<file path="src/rtl/sync_fifo_pkg.sv">
// Shared types and constants for the single-clock mode-selectable FIFO.
//   fifo_mode_e  : read mode selector (standard registered read or first-word-fall-through)
//   PARITY_BITS  : extra storage bits per word, 1 when SYNC_FIFO_PARITY_EN is defined, else 0
//   level_width  : bits needed to hold an occupancy count of 0..depth
// Build option: SYNC_FIFO_PARITY_EN adds one even-parity bit per stored word.
package sync_fifo_pkg;

  typedef enum logic [0:0] {
    MODE_STD  = 1'b0,
    MODE_FWFT = 1'b1
  } fifo_mode_e;

`ifdef SYNC_FIFO_PARITY_EN
  localparam int unsigned PARITY_BITS = 1;
`else
  localparam int unsigned PARITY_BITS = 0;
`endif

  // Count of 0..depth inclusive needs one more bit than the address for power-of-two depths.
  function automatic int unsigned level_width(input int unsigned depth);
    return $clog2(depth + 1);
  endfunction

endpackage

</file>
<file path="src/rtl/sync_fifo_ram.sv">
// Simple dual-port storage: one write port, one registered read port.
//   clk_i, rst_ni   : clock and synchronous active-low reset (read register only)
//   clr_i           : synchronous clear of the read register
//   we_i/waddr_i/wdata_i : write port
//   re_i/raddr_i    : read request; rdata_o updates on the following edge and holds otherwise
// The array itself is never reset. A read and write to the same address in one cycle returns
// the old word.
module sync_fifo_ram #(
  parameter int unsigned Width = 8,
  parameter int unsigned AddrW = 4
) (
  input  logic             clk_i,
  input  logic             rst_ni,
  input  logic             clr_i,
  input  logic             we_i,
  input  logic [AddrW-1:0] waddr_i,
  input  logic [Width-1:0] wdata_i,
  input  logic             re_i,
  input  logic [AddrW-1:0] raddr_i,
  output logic [Width-1:0] rdata_o
);

  localparam int unsigned Depth = 2 ** AddrW;

  logic [Width-1:0] mem_q [Depth];
  logic [Width-1:0] rdata_q, rdata_d;

  always_ff @(posedge clk_i) begin
    if (we_i) begin
      mem_q[waddr_i] <= wdata_i;
    end
  end

  always_comb begin
    rdata_d = rdata_q;
    if (clr_i) begin
      rdata_d = '0;
    end else if (re_i) begin
      rdata_d = mem_q[raddr_i];
    end
  end

  always_ff @(posedge clk_i) begin
    if (!rst_n_low(rst_ni)) begin
      rdata_q <= '0;
    end else begin
      rdata_q <= rdata_d;
    end
  end

  function automatic logic rst_n_low(input logic r);
    return r;
  endfunction

  assign rdata_o = rdata_q;

endmodule

</file>
<file path="src/rtl/sync_fifo_mode.sv">
// Single-clock FIFO with selectable read mode, occupancy level, watermarks, flush and
// sticky error flags.
//   clk, rst_n (sync, active-low), clr (sync flush, keeps sticky flags)
//   wr_en/wr_data, full (level >= DEPTH-RESERVE), almost_full (level >= AF_LEVEL)
//   rd_en/rd_data, empty, has_data (= !empty), almost_empty (level <= AE_LEVEL)
//   level (0..DEPTH, counts the FWFT output word), overflow/underflow (sticky)
//   parity_err (sticky, only when SYNC_FIFO_PARITY_EN is defined)
// FWFT=1 uses the RAM read register as the output register and prefetches into it whenever
// it is empty or being popped, so back-to-back pops run at one word per cycle.
module sync_fifo_mode
  import sync_fifo_pkg::*;
#(
  parameter int unsigned DATA_WIDTH = 8,
  parameter int unsigned ADDR_WIDTH = 4,
  parameter int unsigned RESERVE    = 0,
  parameter int unsigned FWFT       = 0,
  parameter int unsigned AF_LEVEL   = (2 ** ADDR_WIDTH) - 2,
  parameter int unsigned AE_LEVEL   = 2
) (
  input  logic                  clk,
  input  logic                  rst_n,
  input  logic                  clr,
  input  logic                  wr_en,
  input  logic [DATA_WIDTH-1:0] wr_data,
  output logic                  full,
  output logic                  almost_full,
  input  logic                  rd_en,
  output logic [DATA_WIDTH-1:0] rd_data,
  output logic                  empty,
  output logic                  has_data,
  output logic                  almost_empty,
  output logic [ADDR_WIDTH:0]   level,
  output logic                  overflow,
  output logic                  underflow
`ifdef SYNC_FIFO_PARITY_EN
  ,
  output logic                  parity_err
`endif
);

  localparam int unsigned DEPTH  = 2 ** ADDR_WIDTH;
  localparam int unsigned PtrW   = ADDR_WIDTH + 1;
  localparam int unsigned LevelW = level_width(DEPTH);
  localparam int unsigned StoreW = DATA_WIDTH + PARITY_BITS;
  localparam fifo_mode_e  Mode   = (FWFT != 0) ? MODE_FWFT : MODE_STD;

  localparam logic [LevelW-1:0] DepthL = LevelW'(DEPTH);
  localparam logic [LevelW-1:0] FullL  = LevelW'(DEPTH - RESERVE);
  localparam logic [LevelW-1:0] AfL    = LevelW'(AF_LEVEL);
  localparam logic [LevelW-1:0] AeL    = LevelW'(AE_LEVEL);

  logic [PtrW-1:0]   wr_ptr_q, wr_ptr_d, rd_ptr_q, rd_ptr_d, mem_count;
  logic [LevelW-1:0] level_q, level_d;
  logic              full_q, full_d, af_q, af_d, empty_q, empty_d, ae_q, ae_d;
  logic              out_valid_q, out_valid_d;
  logic              overflow_q, overflow_d, underflow_q, underflow_d;
  logic              wr_accept, rd_accept, ram_we, ram_re;
  logic [StoreW-1:0] ram_wdata, ram_rdata;

  always_comb begin
    // Words still inside the RAM; in FWFT mode this excludes the word in the output register.
    mem_count = wr_ptr_q - rd_ptr_q;

    if (Mode == MODE_FWFT) begin
      rd_accept = rd_en && out_valid_q;
    end else begin
      rd_accept = rd_en && (level_q != '0);
    end
    wr_accept = wr_en && ((level_q < DepthL) || rd_accept);

    ram_we = wr_accept && !clr;
    if (Mode == MODE_FWFT) begin
      ram_re = !clr && (mem_count != '0) && (!out_valid_q || rd_accept);
    end else begin
      ram_re = rd_accept && !clr;
    end

    wr_ptr_d = clr ? '0 : wr_ptr_q + PtrW'(ram_we);
    rd_ptr_d = clr ? '0 : rd_ptr_q + PtrW'(ram_re);

    level_d = level_q;
    if (clr) begin
      level_d = '0;
    end else if (wr_accept && !rd_accept) begin
      level_d = level_q + LevelW'(1);
    end else if (!wr_accept && rd_accept) begin
      level_d = level_q - LevelW'(1);
    end

    out_valid_d = out_valid_q;
    if (Mode != MODE_FWFT || clr) begin
      out_valid_d = 1'b0;
    end else if (ram_re) begin
      out_valid_d = 1'b1;
    end else if (rd_accept) begin
      out_valid_d = 1'b0;
    end

    empty_d = (Mode == MODE_FWFT) ? !out_valid_d : (level_d == '0);
    full_d  = (level_d >= FullL);
    af_d    = (level_d >= AfL);
    ae_d    = (level_d <= AeL);

    // A flush swallows same-cycle requests, so they cannot raise the sticky flags either.
    overflow_d  = overflow_q  | (wr_en && !wr_accept && !clr);
    underflow_d = underflow_q | (rd_en && !rd_accept && !clr);
  end

  always_ff @(posedge clk) begin
    if (!rst_n) begin
      wr_ptr_q    <= '0;
      rd_ptr_q    <= '0;
      level_q     <= '0;
      full_q      <= 1'b0;
      af_q        <= 1'b0;
      empty_q     <= 1'b1;
      ae_q        <= 1'b1;
      out_valid_q <= 1'b0;
      overflow_q  <= 1'b0;
      underflow_q <= 1'b0;
    end else begin
      wr_ptr_q    <= wr_ptr_d;
      rd_ptr_q    <= rd_ptr_d;
      level_q     <= level_d;
      full_q      <= full_d;
      af_q        <= af_d;
      empty_q     <= empty_d;
      ae_q        <= ae_d;
      out_valid_q <= out_valid_d;
      overflow_q  <= overflow_d;
      underflow_q <= underflow_d;
    end
  end

  sync_fifo_ram #(
    .Width(StoreW),
    .AddrW(ADDR_WIDTH)
  ) u_ram (
    .clk_i  (clk),
    .rst_ni (rst_n),
    .clr_i  (clr),
    .we_i   (ram_we),
    .waddr_i(wr_ptr_q[ADDR_WIDTH-1:0]),
    .wdata_i(ram_wdata),
    .re_i   (ram_re),
    .raddr_i(rd_ptr_q[ADDR_WIDTH-1:0]),
    .rdata_o(ram_rdata)
  );

`ifdef SYNC_FIFO_PARITY_EN
  logic fresh_q, perr_now, parity_err_q;

  assign ram_wdata = {^wr_data, wr_data};
  // fresh_q marks the cycle a word has just left storage into the read register.
  assign perr_now   = fresh_q && (^ram_rdata);
  assign parity_err = parity_err_q | perr_now;

  always_ff @(posedge clk) begin
    if (!rst_n) begin
      fresh_q      <= 1'b0;
      parity_err_q <= 1'b0;
    end else begin
      fresh_q      <= ram_re;
      parity_err_q <= parity_err;
    end
  end
`else
  assign ram_wdata = wr_data;
`endif

  assign rd_data      = ram_rdata[DATA_WIDTH-1:0];
  assign level        = level_q;
  assign full         = full_q;
  assign almost_full  = af_q;
  assign empty        = empty_q;
  assign has_data     = !empty_q;
  assign almost_empty = ae_q;
  assign overflow     = overflow_q;
  assign underflow    = underflow_q;

endmodule

</file>
<file path="config.mk">
export PLATFORM = ihp-sg13g2
export DESIGN_NAME = sync_fifo_mode
export DESIGN_NICKNAME = d
export VERILOG_FILES = /design/src/rtl/sync_fifo_pkg.sv /design/src/rtl/sync_fifo_ram.sv /design/src/rtl/sync_fifo_mode.sv
export SDC_FILE = /design/constraint.sdc
export NUM_CORES = 1
export LEC_CHECK = 0
export ABC_AREA = 1
export BUFFER_PORTS_ARGS = -buffer_cell sg13g2_buf_2
export CORE_ASPECT_RATIO = 0.8
export CORE_UTILIZATION = 60
export CTS_CLUSTER_DIAMETER = 50
export DETAILED_ROUTE_END_ITERATION = 8
export GPL_ROUTABILITY_DRIVEN = 0
export GPL_TIMING_DRIVEN = 1
export PLACE_DENSITY = 0.81
export SETUP_SLACK_MARGIN = 0.02
export SYNTH_ARGS = -nofsm -noshare
export SYNTH_HDL_FRONTEND = slang
export SYNTH_SLANG_ARGS = --single-unit
</file>
<file path="constraint.sdc">
create_clock -name clk -period 1.6 [get_ports clk]
set_input_delay 0.16 -clock clk [delete_from_list [all_inputs] [get_ports clk]]
set_output_delay 0.16 -clock clk [all_outputs]
set_load 0.03 [all_outputs]
</file>
==> impl_results.md, run 1 <==
- Status: finished, violations left
- Failing checks: max-fanout violations
- Vias in the first global route: around 6400
- Buf/Inv on CP: 2
- Max Clock Skew: 0.0213 ns
- PwrDens: 598 nW/um^2
- GRT overflow: 0
- DP Cell Count: roughly 1100
- Delay-heaviest family, CP: buffers and inverters
- Mapped Avg Cell Area: around 16 um^2
- Tap cells: 0
- Final Cell Area: between 15000 and 20000 um^2
- RSZ-0062 raised after global routing: false
- Worst VDD drop: about 19 mV
- Hold_ws: 0.0538 ns
- Placed Instance Area: 15000 um^2
- Leak: about 0.44 uW
- Total CTS buffers: between 40 and 50
- Post-Syn Instances: 860
- Hold path cells: 3
- Std-Cell Rows: 35
- Post-DP HPWL: 18900 um
- Boundary Pins: 33
- Insertion delay to the later sink of the worst-skew pair: between 0.3 and 0.4 ns
- CTS root buffer: buf_8
- R2R Path End: u_ram.rdata_o[1]$_SDFFE_PP0P_
- Fin Setup TNS: 0 ns
- Share of layout cells above drive strength 1: 10.8%
- Slowest CP cell: dfrbpq_1
- Final setup viols: 0
- Crit path time final: between 1 and 1.5 ns
- Sequential area share after synthesis: about 56%
- Compound-cell area share of the yosys netlist: between 10% and 20%
- Vias: between 6000 and 7000
- P&R area growth vs syn: 23.9%
- Gr usage total: roughly a tenth
- CP max FO: 8
- Endpoints failing hold: 0
- Yosys top cell by area: dfrbpq_1
- Netlist cell types: 23
- Worst reg2reg startpoint: rd_ptr_q[2]$_SDFF_PP0_
- DR pass1 iterations: 5
- Reg clk slew, reported paths: approximately 0.03 ns
- Mapped Area: between 10000 and 15000 um^2
- Largest stage delay on the critical path: 0.25 ns
- Worst setup path category: reg -> reg
- Htree depth: 5
- Commonest non-fill, non-tap cell in the layout: o21ai_1
- Peak Freq: about 0.7 GHz
- Worst rel slew slack: around 90%
- Via density: around 5.6
- Startpoint Class: flip-flop
- Critical Path AT: ~1.7 ns
- CP endpoint kind: flip-flop
- Simple-gate portion of the synthesized area: ~20%
- Worst slew pin tran: 0.285 ns
- Worst reg2reg setup slack: 0.14 ns
- Pins over their fanout limit: 1
- Data required, critical path: about 1.9 ns
- Hold Path Class: in -> reg
- Crit path cell chain: buf_1 -> buf_1 -> a21oi_1 -> o21ai_1 -> nand3_1 -> nand3_1 -> nand3_1 -> a21oi_1
- Reg2Reg Depth: 8
- Die height: 169 um
- Largest cells by area after synthesis: dfrbpq_1, o21ai_1, nand2_1
- Synth Warn #: 1
- Nets: 1147
- Multiplexer area fraction after synthesis: 0.539%
- Worst setup margin: approximately 0.14 ns
- Number of remaining DRC errors: 0
- Tcrit/Tclk final: between 90% and 100%
- HP Start: wr_data[4]
- Largest net degree at the start of global routing: 17
- Layout Cells excl Fill: between 1000 and 1500
- DR WL/cell: 22.9 um
- Largest family of logic cells by synthesized area: simple AND/OR/NAND/NOR gates
- CORE AREA: ~22000 um^2
- Post-synthesis xor/xnor area fraction: 0%
- Initial antenna violation count: 0
- #FFs+latches synth: roughly 150
- Global-route wire length before repair: between 40000 and 50000 um
- Antenna Violating Nets Remaining: 0
- Routed wire length: ~26000 um
- Max-slew violation count: 0
- Die width: approximately 200 um
- Synth top area share: between 50% and 60%
- Clk buf depth: 3
- Most frequent cells in the layout: o21ai_1, dfrbpq_1, tiehi
- Ant. Diodes: 0
- Starting DRC count in detailed routing: 449
- CTS tree: done
- Max-cap violations: 0
- Initial Util: between 60% and 70%
- CTS Sinks: 154
- Die area: 34200 um^2
- Port bufs: 32
- Post-Place Worst Slack: about 0.16 ns
- Hold Path End: u_ram.mem_q[14][4]$_DFFE_PP_
- Critical Path Most Common Cell: nand3_1
[metal layers]
layer   routed length (um)  part of all wire, %  global-route usage (%)
Metal2               13300                   51                    25.8
Metal3               11800                   45                    16.7
Metal4                 895                  3.4                  0.0795
Metal5                  30                 0.11                       0
[state kept, by name, indices dropped and copies added, names as in the netlist]
register	flops
almost_full	1
overflow	1
empty	1
underflow	1
u_ram.mem_q	128
wr_ptr_q	4
almost_empty	1
level	5
u_ram.rdata_o	8
rd_ptr_q	4
[how the worst max path moves through the flow]
stage                           startpoint                             to  cells after the start
floorplan              level[4]$_SDFF_PN0_   u_ram.mem_q[15][5]$_DFFE_PP_                     10
global placement    rd_ptr_q[2]$_SDFF_PP0_  u_ram.rdata_o[7]$_SDFFE_PP0P_                      8
detailed placement                   rd_en   u_ram.mem_q[15][7]$_DFFE_PP_                     12
CTS                    level[0]$_SDFF_PN0_               empty$_SDFF_PN1_                     11
global route        rd_ptr_q[2]$_SDFF_PP0_  u_ram.rdata_o[4]$_SDFFE_PP0P_                      8
finish              rd_ptr_q[2]$_SDFF_PP0_  u_ram.rdata_o[1]$_SDFFE_PP0P_                      8
[stage by stage]
step	power (uW)	utilization, %
detailed placement	5710	68.0
global route	10200	75.5
global placement	5710	68.0
floorplan	5620	-
finish	9980	75.5
CTS	9980	75.3
[synthesized netlist by cell type]
cell type  instances
a22oi_1            4
tiehi              1
buf_2             20
buf_1             32
inv_8              1
nor3_1             6
nor2_1            25
nand2_1          144
o21ai_1          182
mux2_1             4
a21oi_1           63
nor2_2             8
nand2_2           22
dfrbpq_1         154
nand3b_1           1
buf_8              2
nand2b_1          31
a221oi_1           1
nand4_1            5
nand3_1           66
buf_4              1
nor2b_1           10
inv_1             77
[cells by family after synthesis]
group	Yosys count
buffers and inverters	133
and+or+nand+nor	318
AOI/OAI and AO/OA	250
DFF	154
other	1
muxes	4
[worst min-delay path: stages]
cell	delay [ns]
buf_2	0.06
inv_1	0.08
o21ai_1	0.08
[where the power goes]
part	switching, uW	internal, uW	total [uW]
logic	227	102	329
registers	36.5	5330	5370
clock network	1310	2970	4280
total	1570	8410	9980
[what timing repair did]
| action | 4_1_cts | 5_1_grt |
|---|---|---|
| setup buffers | 0 | 2 |
| hold buffers | 4 | 1 |
| hold endpoints to repair | 7 | 1 |
| endpoints found under the setup margin | 0 | 2 |
| resized for setup | 0 | 1 |
[cell type report]
| cell class | count | area (um^2) |
|---|---|---|
| repair buffers | 125 | 1040 |
| multi-input cells | 572 | 5000 |
| flip-flops and latches | 154 | 7540 |
| clock buffers | 49 | 1500 |
| tie cells | 154 | 1120 |
| clock inverters | 6 | 32.7 |
| inverters | 78 | 437 |
| fillers | 984 | 5420 |
No activity file was read; power rests on OpenSTA's default activity.
==> inputs of run 2 (changes only) <==
--- a/config.mk
+++ b/config.mk
@@ -8,12 +8,12 @@
 export ABC_AREA = 1
 export BUFFER_PORTS_ARGS = -buffer_cell sg13g2_buf_2
 export CORE_ASPECT_RATIO = 0.8
-export CORE_UTILIZATION = 60
-export CTS_CLUSTER_DIAMETER = 50
+export CORE_UTILIZATION = 46
+export CTS_CLUSTER_DIAMETER = 40
 export DETAILED_ROUTE_END_ITERATION = 8
 export GPL_ROUTABILITY_DRIVEN = 0
 export GPL_TIMING_DRIVEN = 1
-export PLACE_DENSITY = 0.81
+export PLACE_DENSITY_LB_ADDON = 0.05
 export SETUP_SLACK_MARGIN = 0.02
 export SYNTH_ARGS = -nofsm -noshare
 export SYNTH_HDL_FRONTEND = slang
==> impl_results.md, run 2 (same netlist as run 1, synthesis figures left out) <==
- DP Cell Count: 1083 (+0.65%)
- Switching Fraction: 15.8% (+0.12 points)
- DR WL/cell: 23.1 um (+0.65%)
- GRT overflow: 0 (unchanged)
- Critical Path AT: 1.64 ns (-0.07 ns)
- Initial Util: 46.7% (-14 points)
- Largest Register: u_ram.mem_q
- Vias in the first global route: 6512 (+1.6%)
- PwrDens: 596 nW/um^2 (-0.35%)
- Number of remaining DRC errors: 0 (unchanged)
- Nets: 1154 (+0.61%)
- Crit path time final: 1.39 ns (-0.0694 ns)
- CTS Sinks: 154 (unchanged)
- Htree depth: 5 (unchanged)
- Clk network pwr share: 43.0% (about the same)
- Reg clk slew, reported paths: 0.03 ns (about the same)
- Worst slew pin tran: 0.329 ns (+0.0440 ns)
- Total CTS buffers: 49 (unchanged)
- Via density: 5.49 (-2.7%)
- P&R area growth vs syn: 24.5%
- Insertion delay to the later sink of the worst-skew pair: 0.37 ns (about the same)
- CORE AREA: 28800 um^2 (+30%)
- Leak: 0.839 uW (+91%)
- Tap cells: 0 (unchanged)
- RSZ-0062 raised after global routing: false
- Worst setup margin: 0.211 ns (+0.0694 ns)
- Layout Cells excl Fill: 1145 (+0.62%)
- Final Cell Area: 16800 um^2 (+0.48%)
- Worst setup path category: reg -> reg
- Data required, critical path: 1.85 ns (about the same)
- Ant. Diodes: 0 (unchanged)
- Post-DP HPWL: 20100 um (+6.5%)
- Post-Place Worst Slack: 0.175 ns (+0.0115 ns)
- Port bufs: 32 (unchanged)
- Initial antenna violation count: 0 (unchanged)
- Commonest non-fill, non-tap cell in the layout: o21ai_1
- CTS tree: done
- Switching Power: 1580 uW (+0.88%)
- Logic gate share of total power: 3.3% (about the same)
- DR pass1 iterations: 4 (-1)
- CP max FO: 8 (unchanged)
- Final setup viols: 0 (unchanged)
- Failing checks: max-fanout violations
- CP endpoint kind: flip-flop
- Die area: 42500 um^2 (+24%)
- Worst VDD drop: 10.1 mV (-47%)
- Starting DRC count in detailed routing: 269 (-40%)
- Placed Instance Area: 15100 um^2 (+0.58%)
- Routed wire length: 26400 um (+1.3%)
- Gr usage total: 8.46% (-1.9 points)
- Max Clock Skew: 0.00514 ns (-0.0161 ns)
- CTS root buffer: buf_8
- Worst reg2reg setup slack: 0.21 ns (+0.07 ns)
- Endpoints failing hold: 0 (unchanged)
- Die width: 226 um (+12%)
- Share of layout cells above drive strength 1: 11.3% (+0.46 points)
- Die height: 188 um (+11%)
- Vias: 6286 (-2.1%)
- Clk buf depth: 3 (unchanged)
- Largest net degree at the start of global routing: 17 (unchanged)
- Max FFs per register: 128 (unchanged)
- Status: finished, violations left
- Tcrit/Tclk final: 86.8% (-4.3 points)
- Fin Setup TNS: 0 ns (unchanged)
- Most frequent cells in the layout: o21ai_1, dfrbpq_1, tiehi
- Reg power frac: 53.7% (about the same)
- Design internal power: 8410 uW (about the same)
- Hold Path Class: in -> reg
- Std-Cell Rows: 40 (+14%)
- Max-slew violation count: 0 (unchanged)
- Pins over their fanout limit: 1 (unchanged)
- Global-route wire length before repair: 41900 um (+2.6%)
- Hold_ws: 0.0343 ns (-0.0195 ns)
- Startpoint Class: flip-flop
- Peak Freq: 0.720 GHz (+5.0%)
- Antenna Violating Nets Remaining: 0 (unchanged)
- Boundary Pins: 33 (unchanged)
- Max-cap violations: 0 (unchanged)
- Worst rel slew slack: 86.9% (-1.8 points)
==> run 2: path summary, 6_finish.rpt <==
| kind | end | from | depth (start not counted) |
|---|---|---|---|
| max | u_ram.rdata_o[6]$_SDFFE_PP0P_ | rd_ptr_q[2]$_SDFF_PP0_ | 8 |
| min | overflow$_SDFF_PN0_ | wr_en | 3 |
| max reg2reg | u_ram.rdata_o[6]$_SDFFE_PP0P_ | rd_ptr_q[2]$_SDFF_PP0_ | 8 |
| min reg2reg | u_ram.mem_q[10][2]$_DFFE_PP_ | u_ram.mem_q[10][2]$_DFFE_PP_ | 2 |
==> run 2: routing by layer <==
layer,up-vias,GRT usage [%],routed length (um)
Metal1,3388,-,-
Metal2,2831,19.2,13500
Metal3,65,15.0,12700
Metal4,2,0,257
Metal5,-,0,5
==> run 2: through the flow <==
stage / total power, uW / util (%)
2_1_floorplan: 5620 / -
3_3_place_gp: 5720 / 52.5
3_5_place_dp: 5720 / 52.5
4_1_cts: 10000 / 58.0
5_1_grt: 10300 / 58.2
6_report: 9990 / 58.2
==> run 2: what timing repair did <==
item,CTS,global route
gates resized for setup,0,1
setup buffers,0,3
setup endpoints to repair,0,9
hold buffers,4,0
endpoints found under the hold margin,5,0
==> run 2: cell type report <==
class,count,area [um^2]
Fill cell,1582,12100
Sequential cell,154,7540
Multi-Input combinational cell,572,5000
Clock buffer,49,1500
Tie cell,154,1120
Timing Repair Buffer,132,1120
Inverter,78,437
Clock inverter,6,32.7
==> run 2: critical path: stages, from the launching register on <==
cell      delay, ns
dfrbpq_1       0.20
inv_1          0.18
buf_1          0.23
nand2b_1       0.09
nand3_1        0.05
nand3_1        0.15
nand3_1        0.12
nand3_1        0.15
nor2b_1        0.10
==> run 2: power by group through the flow <==
stage	logic, uW	registers [uW]	clock network, uW
2_1_floorplan	206	5410	0
3_3_place_gp	310	5410	0
3_5_place_dp	311	5410	0
4_1_cts	319	5370	4330
5_1_grt	374	5370	4510
6_report	327	5370	4300
==> inputs of run 3 (changes only) <==
--- a/config.mk
+++ b/config.mk
@@ -5,9 +5,9 @@
 export SDC_FILE = /design/constraint.sdc
 export NUM_CORES = 1
 export LEC_CHECK = 0
-export ABC_AREA = 1
 export BUFFER_PORTS_ARGS = -buffer_cell sg13g2_buf_2
 export CORE_ASPECT_RATIO = 0.8
+export CORE_MARGIN = 24
 export CORE_UTILIZATION = 46
 export CTS_CLUSTER_DIAMETER = 40
 export DETAILED_ROUTE_END_ITERATION = 8
==> impl_results.md, run 3 <==
- Post-DP HPWL: 17400 um (-14%)
- Die width: 238 um (+5.3%)
- Starting DRC count in detailed routing: 139 (-48%)
- Critical Path AT: 1.63 ns (about the same)
- CORE AREA: 28000 um^2 (-2.7%)
- Post-CTS Setup Bufs: 0 (unchanged)
- CTS resizes: 0 (unchanged)
- Tap cells: 0 (unchanged)
- Pins over their fanout limit: 1 (unchanged)
- P&R area growth vs syn: 21.8%
- Routed wire length: 23900 um (-9.4%)
- Port bufs: 32 (unchanged)
- Boundary Pins: 33 (unchanged)
- Max FFs per register: 128 (unchanged)
- Max Clock Skew: 0.00469 ns (-0.000453 ns)
- Most frequent cells in the layout: dfrbpq_1, tiehi, mux2_1
- Vias in the first global route: 4976 (-24%)
- Reg clk slew, reported paths: 0.03 ns (about the same)
- Hold buffer count at CTS: 4 (unchanged)
- Mapped Area: 13300 um^2 (-1.0%)
- Critical Path Most Common Cell: mux4_1
- Insertion delay to the later sink of the worst-skew pair: 0.37 ns (about the same)
- Crit path time final: 1.38 ns (-0.00494 ns)
- Synth top area share: 56.6% (+0.56 points)
- Share of layout cells above drive strength 1: 13.8% (+2.5 points)
- CP endpoint kind: flip-flop
- Antenna Violating Nets Remaining: 0 (unchanged)
- Fin Setup TNS: 0 ns (unchanged)
- Ys flop type: dfrbpq_1
- Initial antenna violation count: 0 (unchanged)
- Clk buf depth: 3 (unchanged)
- Largest cells by area after synthesis: dfrbpq_1, mux2_1, mux4_1
- Peak Freq: 0.722 GHz (+0.36%)
- PwrDens: 621 nW/um^2 (+4.2%)
- Die height: 200 um (+6.5%)
- Synth Warn #: 1 (unchanged)
- Worst VDD drop: 10.1 mV (+0.23%)
- Worst rel slew slack: 85.1% (-1.8 points)
- Buf/Inv on CP: 1 (-1)
- Largest net degree at the start of global routing: 17 (unchanged)
- Nets: 785 (-32%)
- Vias: 4491 (-29%)
- Max-slew violation count: 0 (unchanged)
- Total CTS buffers: 49 (unchanged)
- Crit path cell chain: buf_1 -> mux4_1 -> mux4_1 -> nand3_1 -> a21oi_1
- Netlist cell types: 35 (+52%)
- Std-Cell Rows: 39 (-2.5%)
- Tcrit/Tclk final: 86.5% (-0.31 points)
- #FFs+latches synth: 154 (unchanged)
- Largest stage delay on the critical path: 0.34 ns (+0.11 ns)
- Final setup viols: 0 (unchanged)
- Via density: 5.79 (+5.4%)
- Initial Util: 47.6% (+0.84 points)
- Worst slew pin tran: 0.373 ns (+0.0439 ns)
- CTS Sinks: 154 (unchanged)
- GRT overflow: 0 (unchanged)
- Mapped Avg Cell Area: 25.7 um^2 (+64%)
- Number of remaining DRC errors: 0 (unchanged)
- Startpoint Class: flip-flop
- Die area: 47700 um^2 (+12%)
- Gr usage total: 6.79% (-1.7 points)
- Data required, critical path: 1.84 ns (about the same)
- Endpoints failing hold: 0 (unchanged)
- Global-route wire length before repair: 36100 um (-14%)
- CTS tree: done
- Leak: 0.843 uW (+0.50%)
- Status: finished, violations left
- DR pass1 iterations: 4 (unchanged)
- Delay-heaviest family, CP: multiplexers
- DR WL/cell: 30.8 um (+34%)
- Commonest cells post-synth: dfrbpq_1, mux2_1, mux4_1
- Final design utilization: 57.9% (-0.22 points)
- Hold Path Class: in -> reg
- Max-cap violations: 0 (unchanged)
- RSZ-0062 raised after global routing: false
- Ant. Diodes: 0 (unchanged)
- Failing checks: max-fanout violations
- Slowest CP cell: buf_1
- Worst setup path category: reg -> reg
- CP max FO: 7 (-1)
- Sequential area share after synthesis: 56.6% (+0.56 points)
- Yosys top cell by area: dfrbpq_1
- CTS root buffer: buf_8
- Htree depth: 5 (unchanged)
- Largest Register: u_ram.mem_q
- Post-Syn Instances: 519 (-40%)
- Top-count cell post-synth: dfrbpq_1
run 3: cells by family after synthesis:
logic type      share of synthesized area [%]
mux                                      28.9
flops                                    56.6
simple gates                             6.32
buf+inv                                  5.12
compound gates                           2.18
xor+xnor                                0.871
other cells                            0.0545
run 3: layout make-up:
cell class,instances,area [um^2]
Timing Repair Buffer,103,885
Fill cell,1407,11800
Clock inverter,6,32.7
Tie cell,154,1120
Multi-Input combinational cell,300,5090
Clock buffer,49,1500
Sequential cell,154,7540
Inverter,10,54.4
run 3: worst reg2reg max path: stages (launching register included):
cell and delay, ns:
dfrbpq_1 0.23, buf_1 0.34, mux4_1 0.34, mux4_1 0.22, nand3_1 0.06, a21oi_1 0.07
run 3: final timing paths:
| kind | from | end | slack (ns) | depth (start not counted) |
|---|---|---|---|---|
| hold reg to reg | u_ram.rdata_o[3]$_SDFFE_PP0P_ | u_ram.rdata_o[3]$_SDFFE_PP0P_ | 0.29 | 2 |
| hold / removal | wr_data[7] | u_ram.mem_q[10][7]$_DFFE_PP_ | 0.03 | 2 |
| setup / recovery | rd_ptr_q[3]$_SDFF_PP0_ | u_ram.rdata_o[6]$_SDFFE_PP0P_ | 0.22 | 5 |
| setup reg to reg | rd_ptr_q[3]$_SDFF_PP0_ | u_ram.rdata_o[6]$_SDFFE_PP0P_ | 0.22 | 5 |
run 3: per-stage QoR:
step	power, uW	hold slack (ns)	cells	cell area, um^2	setup slack (ns)
3_5_place_dp	5850	0.291	716	14600	0.221
6_report	10100	0.0281	776	16200	0.215
3_3_place_gp	5840	0.289	716	14600	0.227
5_1_grt	10300	0.00816	776	16200	0.135
2_1_floorplan	5750	0.247	672	14400	0.452
4_1_cts	10100	0.000413	775	16200	0.205
run 3: metal layers:
| layer | GRT usage [%] | wire (um) |
|---|---|---|
| Metal5 | 0 | 0 |
| Metal4 | 0 | 551 |
| Metal3 | 12.3 | 11800 |
| Metal2 | 15.2 | 11600 |
run 3: power breakdown:
part | internal, uW | switching, uW | total, uW
clock | 2970 | 1300 | 4270
sequential | 5380 | 45.3 | 5420
combinational | 207 | 183 | 390
total | 8550 | 1530 | 10100
